[config.mk]
export PLATFORM = asap7
export DESIGN_NAME = alu_issue_unit
export DESIGN_NICKNAME = d
export VERILOG_FILES = /design/src/rtl/alu_pkg.sv /design/src/rtl/alu_regfile.sv /design/src/rtl/alu_issue_unit.sv
export SDC_FILE = /design/constraint.sdc
export NUM_CORES = 2
export LEC_CHECK = 0
export BUFFER_PORTS_ARGS = -buffer_cell BUFx2_ASAP7_75t_R
export CAP_MARGIN = 25
export CORE_ASPECT_RATIO = 1.2
export CORE_UTILIZATION = 53
export CORNER = WC
export CTS_CLUSTER_SIZE = 8
export DETAILED_ROUTE_END_ITERATION = 10
export PLACE_DENSITY = 0.7
export SYNTH_ARGS = -nofsm -noshare
export SYNTH_HDL_FRONTEND = slang
export SYNTH_SLANG_ARGS = --single-unit
[constraint.sdc]
# times in ps, capacitances in fF
create_clock -name clk -period 575 [get_ports clk]
set_clock_uncertainty 15 [all_clocks]
set_input_delay 86.25 -clock clk [delete_from_list [all_inputs] [get_ports clk]]
set_output_delay 86.25 -clock clk [all_outputs]
set_load 0.5 [all_outputs]
[src/rtl/alu_pkg.sv]
// Shared definitions for the ALU issue unit: supported funct codes,
// instruction field positions and the issue FSM state encoding.
`timescale 1ns/1ps
package alu_pkg;

    // Supported R-type function codes
    localparam logic [5:0] FN_SLL = 6'h00;
    localparam logic [5:0] FN_SRL = 6'h02;
    localparam logic [5:0] FN_ADD = 6'h20;
    localparam logic [5:0] FN_SUB = 6'h22;
    localparam logic [5:0] FN_AND = 6'h24;
    localparam logic [5:0] FN_OR  = 6'h25;

    // Instruction field slices
    localparam int OP_HI = 31;
    localparam int OP_LO = 26;
    localparam int RS_HI = 25;
    localparam int RS_LO = 21;
    localparam int RT_HI = 20;
    localparam int RT_LO = 16;
    localparam int RD_HI = 15;
    localparam int RD_LO = 11;
    localparam int SH_HI = 10;
    localparam int SH_LO = 6;
    localparam int FN_HI = 5;
    localparam int FN_LO = 0;

    // Issue FSM states
    typedef enum logic [1:0] {
        ST_IDLE  = 2'd0,
        ST_ISSUE = 2'd1,
        ST_WAIT  = 2'd2,
        ST_WB    = 2'd3
    } state_e;

    // True when the word is an R-type instruction with a funct the ALU handles
    function automatic logic is_supported(input logic [31:0] instr);
        logic [5:0] fn;
        fn = instr[FN_HI:FN_LO];
        return (instr[OP_HI:OP_LO] == 6'h00) &&
               ((fn == FN_SLL) || (fn == FN_SRL) || (fn == FN_ADD) ||
                (fn == FN_SUB) || (fn == FN_AND) || (fn == FN_OR));
    endfunction

endpackage

[src/rtl/alu_regfile.sv]
// Register file for the issue unit: two asynchronous operand read ports,
// one asynchronous debug read port, one synchronous write port.
// Register 0 always reads 0 and never accepts writes; reset clears everything.
`timescale 1ns/1ps
module alu_regfile #(
    parameter int NUM_REGS = 32
) (
    input  logic        clk,
    input  logic        rst,
    input  logic [4:0]  rs_addr,
    output logic [31:0] rs_data,
    input  logic [4:0]  rt_addr,
    output logic [31:0] rt_data,
    input  logic [4:0]  dbg_addr,
    output logic [31:0] dbg_data,
    input  logic        we,
    input  logic [4:0]  waddr,
    input  logic [31:0] wdata
);

    logic [31:0] mem_q [NUM_REGS];
    logic [31:0] mem_d [NUM_REGS];

    // Read ports: address 0 and out-of-range addresses return 0
    always_comb begin
        rs_data  = '0;
        rt_data  = '0;
        dbg_data = '0;
        if (rs_addr != 5'd0 && int'(rs_addr) < NUM_REGS) rs_data = mem_q[rs_addr];
        if (rt_addr != 5'd0 && int'(rt_addr) < NUM_REGS) rt_data = mem_q[rt_addr];
        if (dbg_addr != 5'd0 && int'(dbg_addr) < NUM_REGS) dbg_data = mem_q[dbg_addr];
    end

    // Next contents: single write, register 0 protected
    always_comb begin
        mem_d = mem_q;
        if (we && waddr != 5'd0 && int'(waddr) < NUM_REGS) mem_d[waddr] = wdata;
    end

    // Storage with synchronous clear
    always_ff @(posedge clk) begin
        if (rst) begin
            for (int i = 0; i < NUM_REGS; i++) mem_q[i] <= '0;
        end else begin
            mem_q <= mem_d;
        end
    end

endmodule

[src/rtl/alu_issue_unit.sv]
// Issue front end for the shared combinational ALU. Accepts one R-type
// instruction at a time, reads operands, waits ALU_LAT cycles for the ALU,
// then writes the result back to rd.
//
// Handshake: a transfer happens on a rising edge where in_valid && in_ready.
// in_ready is high only in IDLE; the source may hold or change in_instr
// freely while in_ready is low, nothing is sampled then.
`timescale 1ns/1ps
module alu_issue_unit
    import alu_pkg::*;
#(
    parameter int ALU_LAT  = 1,
    parameter int NUM_REGS = 32
) (
    input  logic        clk,
    input  logic        rst,
    input  logic        in_valid,
    input  logic [31:0] in_instr,
    output logic        in_ready,
    output logic [31:0] alu_a,
    output logic [31:0] alu_b,
    output logic [4:0]  alu_shamt,
    output logic [5:0]  alu_funct,
    input  logic [31:0] alu_out,
    output logic        wb_valid,
    output logic [4:0]  wb_rd,
    output logic [31:0] wb_data,
    output logic        err,
    input  logic [4:0]  dbg_addr,
    output logic [31:0] dbg_data
);

    localparam int CW = (ALU_LAT > 1) ? $clog2(ALU_LAT) : 1;
    localparam logic [CW-1:0] CNT_LAST = CW'(ALU_LAT - 1);

    state_e        state_q, state_d;
    logic [31:0]   instr_q, instr_d;
    logic [31:0]   alu_a_q, alu_a_d;
    logic [31:0]   alu_b_q, alu_b_d;
    logic [4:0]    alu_shamt_q, alu_shamt_d;
    logic [5:0]    alu_funct_q, alu_funct_d;
    logic [CW-1:0] cnt_q, cnt_d;
    logic [31:0]   result_q, result_d;
    logic          err_q, err_d;

    logic [31:0]   rs_data;
    logic [31:0]   rt_data;
    logic          rf_we;

    // Write-back happens on the edge that ends WB, so dbg_data shows the old
    // value during WB and the new one afterwards.
    assign rf_we = (state_q == ST_WB);

    alu_regfile #(
        .NUM_REGS (NUM_REGS)
    ) u_regfile (
        .clk      (clk),
        .rst      (rst),
        .rs_addr  (instr_q[RS_HI:RS_LO]),
        .rs_data  (rs_data),
        .rt_addr  (instr_q[RT_HI:RT_LO]),
        .rt_data  (rt_data),
        .dbg_addr (dbg_addr),
        .dbg_data (dbg_data),
        .we       (rf_we),
        .waddr    (instr_q[RD_HI:RD_LO]),
        .wdata    (result_q)
    );

    // Next-state and datapath update for the issue FSM
    always_comb begin
        state_d     = state_q;
        instr_d     = instr_q;
        alu_a_d     = alu_a_q;
        alu_b_d     = alu_b_q;
        alu_shamt_d = alu_shamt_q;
        alu_funct_d = alu_funct_q;
        cnt_d       = cnt_q;
        result_d    = result_q;
        err_d       = 1'b0;
        case (state_q)
            ST_IDLE: begin
                if (in_valid) begin
                    if (is_supported(in_instr)) begin
                        instr_d = in_instr;
                        state_d = ST_ISSUE;
                    end else begin
                        err_d = 1'b1;
                    end
                end
            end
            ST_ISSUE: begin
                // Previous write-back has already committed, so no forwarding
                alu_a_d     = rs_data;
                alu_b_d     = rt_data;
                alu_shamt_d = instr_q[SH_HI:SH_LO];
                alu_funct_d = instr_q[FN_HI:FN_LO];
                cnt_d       = '0;
                state_d     = ST_WAIT;
            end
            ST_WAIT: begin
                if (cnt_q == CNT_LAST) begin
                    result_d = alu_out;
                    state_d  = ST_WB;
                end else begin
                    cnt_d = cnt_q + 1'b1;
                end
            end
            ST_WB: begin
                state_d = ST_IDLE;
            end
            default: begin
                state_d = ST_IDLE;
            end
        endcase
    end

    // State and datapath registers with synchronous reset
    always_ff @(posedge clk) begin
        if (rst) begin
            state_q     <= ST_IDLE;
            instr_q     <= '0;
            alu_a_q     <= '0;
            alu_b_q     <= '0;
            alu_shamt_q <= '0;
            alu_funct_q <= '0;
            cnt_q       <= '0;
            result_q    <= '0;
            err_q       <= 1'b0;
        end else begin
            state_q     <= state_d;
            instr_q     <= instr_d;
            alu_a_q     <= alu_a_d;
            alu_b_q     <= alu_b_d;
            alu_shamt_q <= alu_shamt_d;
            alu_funct_q <= alu_funct_d;
            cnt_q       <= cnt_d;
            result_q    <= result_d;
            err_q       <= err_d;
        end
    end

    assign in_ready  = (state_q == ST_IDLE);
    assign alu_a     = alu_a_q;
    assign alu_b     = alu_b_q;
    assign alu_shamt = alu_shamt_q;
    assign alu_funct = alu_funct_q;
    assign wb_valid  = (state_q == ST_WB);
    assign wb_rd     = instr_q[RD_HI:RD_LO];
    assign wb_data   = result_q;
    assign err       = err_q;

endmodule
[asap7_excerpts/config.mk]
# Excerpt of asap7/config.mk
# The design's config.mk overrides what is set with ?=.
export DONT_USE_CELLS          = *x1p*_ASAP7* *xp*_ASAP7*
export DONT_USE_CELLS          += SDF* ICG*
export IO_PLACER_H             ?= M4
export IO_PLACER_V             ?= M5
export MIN_ROUTING_LAYER       ?= M2
export MIN_CLK_ROUTING_LAYER   ?= M4
export MAX_ROUTING_LAYER       ?= M7
[asap7_excerpts/tech.lef]
# Excerpt of asap7/lef/asap7_tech_1x_201209.lef
LAYER M1
  TYPE ROUTING ;
  DIRECTION VERTICAL ;
  PITCH 0.036 ;
  WIDTH 0.018 ;
END M1
LAYER M2
  TYPE ROUTING ;
  DIRECTION HORIZONTAL ;
  WIDTH 0.018 ;
  PITCH 0.045 0.036 ;
END M2
LAYER M3
  TYPE ROUTING ;
  DIRECTION VERTICAL ;
  PITCH 0.036 ;
  WIDTH 0.018 ;
END M3
LAYER M4
  TYPE ROUTING ;
  DIRECTION HORIZONTAL ;
  PITCH 0.048 ;
  WIDTH 0.024 ;
END M4
LAYER M5
  TYPE ROUTING ;
  DIRECTION VERTICAL ;
  PITCH 0.048 ;
  WIDTH 0.024 ;
END M5
LAYER M6
  TYPE ROUTING ;
  DIRECTION HORIZONTAL ;
  PITCH 0.064 ;
  WIDTH 0.032 ;
END M6
LAYER M7
  TYPE ROUTING ;
  DIRECTION VERTICAL ;
  PITCH 0.064 ;
  WIDTH 0.032 ;
  TYPE ROUTING ;
  DIRECTION VERTICAL ;
END M7
# Excerpt of asap7/lef/asap7sc7p5t_28_R_1x_220121a.lef
SITE asap7sc7p5t
  CLASS CORE ;
  SIZE 0.054 BY 0.270 ;
END asap7sc7p5t
[asap7_excerpts/setRC.tcl]
# Excerpt of asap7/setRC.tcl
# kohm/um and fF/um, for estimates until the routed wires are extracted.
set_layer_rc -layer M2 -resistance 4.62311E-02 -capacitance 1.84542E-01
set_layer_rc -layer M3 -resistance 3.63251E-02 -capacitance 1.53955E-01
set_layer_rc -layer M4 -resistance 2.03083E-02 -capacitance 1.89434E-01
set_layer_rc -layer M5 -resistance 1.93005E-02 -capacitance 1.71593E-01
set_layer_rc -layer M6 -resistance 1.18619E-02 -capacitance 1.76146E-01
set_layer_rc -layer M7 -resistance 1.25311E-02 -capacitance 1.47030E-01
set_wire_rc -signal -resistance 3.23151E-02 -capacitance 1.73323E-01
set_wire_rc -clock -resistance 5.13971E-02 -capacitance 1.44549E-01
[asap7_excerpts/cells.lib]
/* Excerpt of the cell library that the flow read, with its values unchanged. Cells: for some kinds
   of gate, the type with the most total area after synthesis. It also covers part of the worst
   setup path after layout. Some of that path's arcs have their delay table, in full. Of an arc's
   conditions, only those that set its delay on the path are kept. Units and nominal conditions, the
   same in each file, are given once. Other cells, attributes and tables are omitted. */
/* asap7/lib/NLDM/asap7sc7p5t_AO_RVT_SS_nldm_211120.lib.gz */
library (asap7sc7p5t_AO_RVT_SS_nldm_211120) {
  delay_model : table_lookup;
  capacitive_load_unit (1,ff);
  leakage_power_unit : "1pW";
  time_unit : "1ps";
  voltage_unit : "1V";
  nom_temperature : 100;
  nom_voltage : 0.63;
  operating_conditions (PVT_0P63V_100C) {
    process : 1;
    temperature : 100;
    voltage : 0.63;
  }
  lu_table_template (delay_template_7x7_x1) {
    variable_1 : input_net_transition;
    variable_2 : total_output_net_capacitance;
  }
  cell (AO33x2_ASAP7_75t_R) {
    area : 0.1458;
    pin (Y) {
      direction : output;
      function : "(A1 * A2 * A3) + (B1 * B2 * B3)";
      timing () {
        related_pin : "A3";
        timing_sense : positive_unate;
        timing_type : combinational;
        when : "(A1 * A2 * B1 * B2 * !B3)";
        cell_fall (delay_template_7x7_x1) {
          index_1 ("5, 10, 20, 40, 80, 160, 320");
          index_2 ("1.44, 2.88, 5.76, 11.52, 23.04, 46.08, 92.16");
          values ( \
            "62.8762, 69.4562, 79.8095, 96.6882, 126.474, 183.153, 295.157", \
            "64.4219, 71.0413, 81.3739, 98.2694, 128.061, 184.72, 296.73", \
            "67.1486, 73.7626, 84.0869, 100.913, 130.744, 187.424, 299.43", \
            "72.1296, 78.7347, 89.0597, 105.962, 135.807, 192.486, 304.482", \
            "82.2336, 88.8495, 99.1364, 116.054, 145.898, 202.562, 314.56", \
            "99.1173, 106.055, 116.74, 133.892, 163.669, 220.406, 332.419", \
            "123.746, 131.445, 142.905, 160.831, 191.321, 248.436, 360.274" \
          );
        }
      }
    }
    pin (A1) {
      direction : input;
      capacitance : 0.457158;
    }
    pin (A2) {
      direction : input;
      capacitance : 0.395074;
    }
    pin (A3) {
      direction : input;
      capacitance : 0.428775;
    }
    pin (B1) {
      direction : input;
      capacitance : 0.49015;
    }
    pin (B2) {
      direction : input;
      capacitance : 0.432394;
    }
    pin (B3) {
      direction : input;
      capacitance : 0.453133;
    }
  }
}
/* asap7/lib/NLDM/asap7sc7p5t_INVBUF_RVT_SS_nldm_220122.lib.gz */
library (asap7sc7p5t_INVBUF_RVT_SS_nldm_211120) {
  cell (BUFx2_ASAP7_75t_R) {
    area : 0.0729;
    leakage_power () {
      value : 1885.9;
    }
    pin (Y) {
      direction : output;
      function : "A";
    }
    pin (A) {
      direction : input;
      capacitance : 0.5065;
    }
  }
}
/* asap7/lib/NLDM/asap7sc7p5t_OA_RVT_SS_nldm_211120.lib.gz */
library (asap7sc7p5t_OA_RVT_SS_nldm_211120) {
  cell (OA211x2_ASAP7_75t_R) {
    area : 0.11664;
    leakage_power () {
      value : 2244.72;
    }
    pin (Y) {
      direction : output;
      function : "(A1 * B * C) + (A2 * B * C)";
    }
    pin (A1) {
      direction : input;
      capacitance : 0.452518;
    }
    pin (A2) {
      direction : input;
      capacitance : 0.481403;
    }
    pin (B) {
      direction : input;
      capacitance : 0.364942;
    }
    pin (C) {
      direction : input;
      capacitance : 0.375156;
    }
  }
}
/* asap7/lib/NLDM/asap7sc7p5t_SEQ_RVT_SS_nldm_220123.lib */
library (asap7sc7p5t_SEQ_RVT_SS_nldm_220123) {
  cell (DFFHQNx1_ASAP7_75t_R) {
    area : 0.2916;
    leakage_power () {
      value : 3148.24;
    }
    pin (QN) {
      direction : output;
      function : "IQN";
    }
    pin (CLK) {
      direction : input;
      capacitance : 0.446638;
    }
    pin (D) {
      direction : input;
      capacitance : 0.524726;
    }
    ff (IQN,IQNN) {
      clocked_on : "CLK";
      next_state : "!D";
    }
  }
}
/* asap7/lib/NLDM/asap7sc7p5t_SIMPLE_RVT_SS_nldm_211120.lib.gz */
library (asap7sc7p5t_SIMPLE_RVT_SS_nldm_211120) {
  lu_table_template (delay_template_7x7_x1) {
    variable_1 : input_net_transition;
    variable_2 : total_output_net_capacitance;
  }
  cell (NAND2x1_ASAP7_75t_R) {
    area : 0.08748;
    pin (Y) {
      direction : output;
      function : "(!A) + (!B)";
      timing () {
        related_pin : "A";
        timing_sense : negative_unate;
        timing_type : combinational;
        cell_fall (delay_template_7x7_x1) {
          index_1 ("5, 10, 20, 40, 80, 160, 320");
          index_2 ("0.72, 1.44, 2.88, 5.76, 11.52, 23.04, 46.08");
          values ( \
            "10.402, 13.6025, 19.934, 32.554, 57.7606, 108.158, 208.919", \
            "12.0322, 15.2586, 21.6163, 34.2424, 59.4611, 109.865, 210.637", \
            "14.6827, 18.1063, 24.5065, 37.1576, 62.3612, 112.783, 213.525", \
            "18.3263, 22.4295, 29.7093, 42.6, 67.7948, 118.3, 218.948", \
            "23.3257, 28.7459, 37.6811, 52.6073, 78.271, 128.941, 229.611", \
            "28.8695, 36.6375, 48.7152, 67.6634, 98.083, 150.588, 250.867", \
            "33.6787, 45.0014, 62.3365, 88.6727, 127.749, 188.975, 294.827" \
          );
        }
      }
    }
    pin (A) {
      direction : input;
      capacitance : 0.924899;
    }
    pin (B) {
      direction : input;
      capacitance : 0.924444;
    }
  }
  cell (OR3x1_ASAP7_75t_R) {
    area : 0.08748;
    pin (Y) {
      direction : output;
      function : "(A) + (B) + (C)";
      timing () {
        related_pin : "C";
        timing_sense : positive_unate;
        timing_type : combinational;
        cell_fall (delay_template_7x7_x1) {
          index_1 ("5, 10, 20, 40, 80, 160, 320");
          index_2 ("0.72, 1.44, 2.88, 5.76, 11.52, 23.04, 46.08");
          values ( \
            "43.1336, 48.6578, 57.6897, 73.1781, 101.795, 157.706, 269.092", \
            "44.2832, 49.8127, 58.8612, 74.3498, 102.966, 158.86, 270.26", \
            "46.2898, 51.8108, 60.8392, 76.32, 104.954, 160.882, 272.265", \
            "49.9615, 55.4759, 64.4735, 79.9924, 108.598, 164.506, 275.89", \
            "55.8616, 61.5917, 70.8082, 86.4769, 115.17, 171.063, 282.463", \
            "63.9555, 70.0792, 79.7669, 95.8531, 124.937, 181.136, 292.48", \
            "75.9836, 82.5547, 92.858, 109.67, 139.301, 195.703, 307.468" \
          );
        }
      }
    }
    pin (A) {
      direction : input;
      capacitance : 0.549179;
    }
    pin (B) {
      direction : input;
      capacitance : 0.510903;
    }
    pin (C) {
      direction : input;
      capacitance : 0.511424;
    }
  }
}
## Cells and area after synthesis, for the excerpt's cell types

Cells by type:

| cell type | number | total area (µm²) |
|---|---|---|
| DFFHQNx1 | 1128 | 328.925 |
| OA211x2 | 2042 | 238.179 |
| BUFx2 | 2132 | 155.423 |
| NAND2x1 | 1530 | 133.844 |
| OR3x1 | 468 | 40.941 |
| AO33x2 | 30 | 4.374 |
| other types (29) | 3275 | 274.206 |
| total | 10605 | 1175.892 |

## Slew, load and delay along the final worst setup path

Loads are pin plus wire capacitance. Wire resistance can move a delay away from a plain table lookup.

- Path type: input -> output
- Input arrival: 86.2 ps

Arcs:

| cell type | arc | edge in and out | wire delay to the input (ps) | input transition (ps) | fanout | load (fF) | cell delay (ps) | arrival at the output (ps) |
|---|---|---|---|---|---|---|---|---|
| BUFx8 | A to Y | rise to rise | 0.1 | 0.3 | 10 | 19.52 | 39.0 | 125.3 |
| BUFx5 | A to Y | rise to rise | 3.4 | 51.7 | 11 | 15.24 | 58.1 | 186.8 |
| BUFx6f | A to Y | rise to rise | 13.7 | 70.1 | 22 | 19.99 | 54.9 | 255.5 |
| NAND2x1 | A to Y | rise to fall | 8.2 | 64.8 | 1 | 0.50 | 19.9 | 283.7 |
| OA211x2 | C to Y | fall to fall | 0.0 | 17.8 | 1 | 0.63 | 56.0 | 339.7 |
| OR3x1 | C to Y | fall to fall | 0.0 | 22.6 | 1 | 1.45 | 52.3 | 392.0 |
| AO33x2 | A3 to Y | fall to fall | 0.3 | 26.8 | 1 | 1.06 | 67.1 | 459.4 |
| AO21x1 | B to Y | fall to fall | 0.1 | 22.5 | 1 | 1.62 | 41.0 | 500.5 |
| BUFx3 | A to Y | fall to fall | 0.4 | 27.5 | 1 | 1.15 | 32.0 | 532.9 |

- Arrival time: 533.0 ps
- Data required time: 473.8 ps
- Slack: -59.3 ps

==> run summary <==
=================================================================================
Outcome                                                              finished, violations left
Violations in the final reports                                      setup timing
Number of global-route vias before repair                                   89.1k
Library cell occupying the most area in the post-synthesis netlist       DFFHQNx1
Share of power burned in registers                                          35.1%
Clock network fraction of design power                                      59.4%
Placement-stage cell area                                            0.00111 mm^2
Leakage Power                                                            20000 nW
Std-Cell Core Area                                                   0.00220 mm^2
Largest vdd supply drop                                                 0.00351 V
Global-route usage over all layers                                          20.6%
Fin crit period                                                            634 ps
Power Total                                                               5.27 mW
Total non-filler cell area in the finished layout                    0.00124 mm^2
Portion of synthesized cell area occupied by the leading cell type          28.0%
Maximum clock path buffer count                                                 4
Final worst-path setup slack                                             -59.3 ps
Fraction of the mapped netlist area in simple logic gates                   21.3%
Commonest non-fill, non-tap cell in the layout                            OA211x2
Routed length on M3                                                      20500 um
Wire length on M2                                                        11300 um
M2 capacity usage during global routing                                     41.5%
Main combinational cell family by area after synthesis               compound AO/OA/AOI/OAI gates
First drt pass iteration count                                                  5
Final count of pins violating max slew                                          0
Final total negative setup slack                                         -1606 ps
Synth async-reset ratio                                                        0%
Kind of start point of the critical path                               input port
Proportion of total power due to net switching                              19.2%
Starting density of the core                                                53.4%
Dominant synthesized flop cell                                           DFFHQNx1
Placer congestion estimate                                                  0.640
WS Path Type                                                               in2out
Number of vias per cell after detailed routing                               9.97
Final cycle utilization of the critical path                                 110%
Count of vias placed by the detailed router                                  107k
Total detailed-routing wirelength                                        43800 um
Syn. warnings                                                                   1
Worst endpoint required time                                               474 ps
Peak Freq                                                                1580 MHz
Site Rows                                                                     190
Relative slew margins                                                       13.3%
M3 routing resource usage after global routing                              41.1%
Top cells by area, synth                                             DFFHQNx1, OA211x2, BUFx2, NAND2x1, AO21x1
Maximum number of pins on one net before global-route repair                  130
Total number of clock tree sinks                                             1128
Later-pin clock latency in the skew report                                 170 ps
Final routed DRC violation total                                                0
Internal power contribution                                               4.23 mW
First-pass GRT wire length                                               59400 um
Mapped Cells                                                                10.6k
Worst-margin pin slew                                                      277 ps
Max-capacitance violation count                                                 0
Hold WC Path Type                                                          in2reg
Total global routing overflow                                                   0
Die X-Extent                                                              45.0 um
Post-layout utilization of the core                                         56.4%
M4 Routed Length                                                          8950 um
Total of flip-flops plus latches after synthesis                             1128
CTS tree                                                                    built
Capturing element type of the critical path                            output pin
Sequential element share of the synthesized area                            28.0%
Logic pwr share                                                              5.5%
Count of nets left with antenna violations after detail routing                 0
Largest driver fanout on the critical path                                     22
Fraction of the mapped netlist area in adder cells                             0%
Syn Std Cell Area                                                    0.00118 mm^2
Top library cells by usage in the layout, fill and taps aside        OA211x2, NAND2x1, BUFx2
Net Count, Synth                                                            10.7k
CTS clock-pin slew for the worst setup and hold paths                       16 ps
Setup violation total in the final timing report                               44
Setup repair after global routing missed its margin                          true
First DRT Iteration DRCs                                                     3554
Synthesized area divided by synthesized cell count                     0.111 um^2
Wire per inst                                                             4.10 um
Count of input and output buffers                                             218
Area grow syn2layout                                                        5.69%
Endpoints failing hold                                                          0
Overall die height                                                        53.6 um
Post-synth cell types                                                          35
Diodes inserted                                                                 0
I/O pin count                                                                 219
Max H-tree Level                                                                4
Cts bufs inserted                                                             166
Area fraction in compound gates after synthesis                             33.7%
Root buf cell                                                             BUFx16f
Fraction of final layout cells sized beyond drive strength 1                45.0%
Power Density                                                        4240 mW/mm^2
Area share of xor/xnor cells in the synthesized design                         0%
Layer with the highest usage                                                   M2
Final #Nets                                                                 10.3k
M4 capacity usage during global routing                                     10.1%
Half-perimeter wire length of the detailed placement result              27500 um
Switching pwr                                                             1.01 mW
Arrival time at the worst endpoint                                         533 ps
Floorplan die area                                                   0.00241 mm^2
=================================================================================
[routing by layer]
| layer | share of wire, % | vias up |
|---|---|---|
| M3 | 47 | 12815 |
| M7 | 0.45 | - |
| M6 | 0.42 | 44 |
| M1 | - | 35098 |
| M4 | 20 | 2066 |
| M2 | 26 | 56342 |
| M5 | 6.3 | 136 |
[stage by stage]
step / instances / hold slack, ps / setup slack [ps]
detailed placement: 9717 / 68.9 / -44.5
finish: 10682 / 23.3 / -59.3
CTS: 10595 / 10.0 / -67.0
floorplan: 10605 / 62.6 / 10.8
global placement: 9717 / 69.4 / -49.1
global route: 10682 / 20.8 / -67.0
[synth_stat cells (35+ instances only)]
master,n
INVx1,824
BUFx2,2132
DFFHQNx1,1128
NOR2x1,58
OR4x1,99
OR2x2,60
AOI22x1,42
AND2x2,453
AOI211x1,50
AO221x1,57
OA21x2,88
NAND2x1,1530
BUFx3,64
AND3x1,165
AO32x1,112
OR3x1,468
OAI21x1,35
AO21x1,1054
OA211x2,2042
[critical path: stages]
cell     delay (ps)
BUFx8            39
BUFx5            58
BUFx6f           55
NAND2x1          20
OA211x2          56
OR3x1            52
AO33x2           67
AO21x1           41
BUFx3            32
[sequential cells by signal, summed over array words and instances, names as in the netlist]
signal / cells
instr_q: 26
state_q: 2
err: 1
alu_funct: 6
wb_data: 32
u_regfile.mem_q: 992
alu_shamt: 5
alu_b: 32
alu_a: 32
[power by group through the flow]
stage / Clock, mW / Sequential (mW) / Combinational (mW)
finish: 3.13 / 1.85 / 0.292
global route: 3.18 / 1.85 / 0.296
CTS: 3.11 / 1.85 / 0.282
detailed placement: 0 / 1.90 / 0.265
global placement: 0 / 1.90 / 0.264
floorplan: 0 / 1.90 / 0.204
[what timing repair did]
action | in CTS | in global routing
hold endpoints to repair | 61 | 0
gates resized for setup | 52 | 42
hold buffers | 176 | 0
pin swaps | 187 | 88
gates cloned | 0 | 1
endpoints found under the setup margin | 39 | 62
setup buffers | 506 | 86
[logic make-up (layout without fill, tap and decap cells)]
| family | after synthesis | in the layout |
|---|---|---|
| AND/OR/NAND/NOR | 2847 | 2847 |
| AO/OA/AOI/OAI | 3595 | 3595 |
| flip-flops | 1128 | 1128 |
| buffers and inverters | 3035 | 2636 |
[area by class of cell]
cell class | instances | area, um^2
Fill cell | 11063 | 959
Multi-Input combinational cell | 6442 | 648
Sequential cell | 1128 | 329
Timing Repair Buffer | 1614 | 141
Clock buffer | 193 | 73.3
Inverter | 826 | 37.1
Tap cell | 476 | 13.9
Clock inverter | 3 | 0.671
[path summary, 6_finish.rpt]
check / start / end / slack (ps) / depth (start not counted)
min: in_instr[23] / instr_q[23]$_SDFFE_PP0P_ / 23 / 4
max: dbg_addr[0] / dbg_data[3] / -59 / 9
min reg2reg: instr_q[3]$_SDFFE_PP0P_ / instr_q[3]$_SDFFE_PP0P_ / 70 / 1
max reg2reg: instr_q[21]$_SDFFE_PP0P_ / alu_a[12]$_SDFFE_PP0P_ / -12 / 8
(Power assumes the default switching activity.)
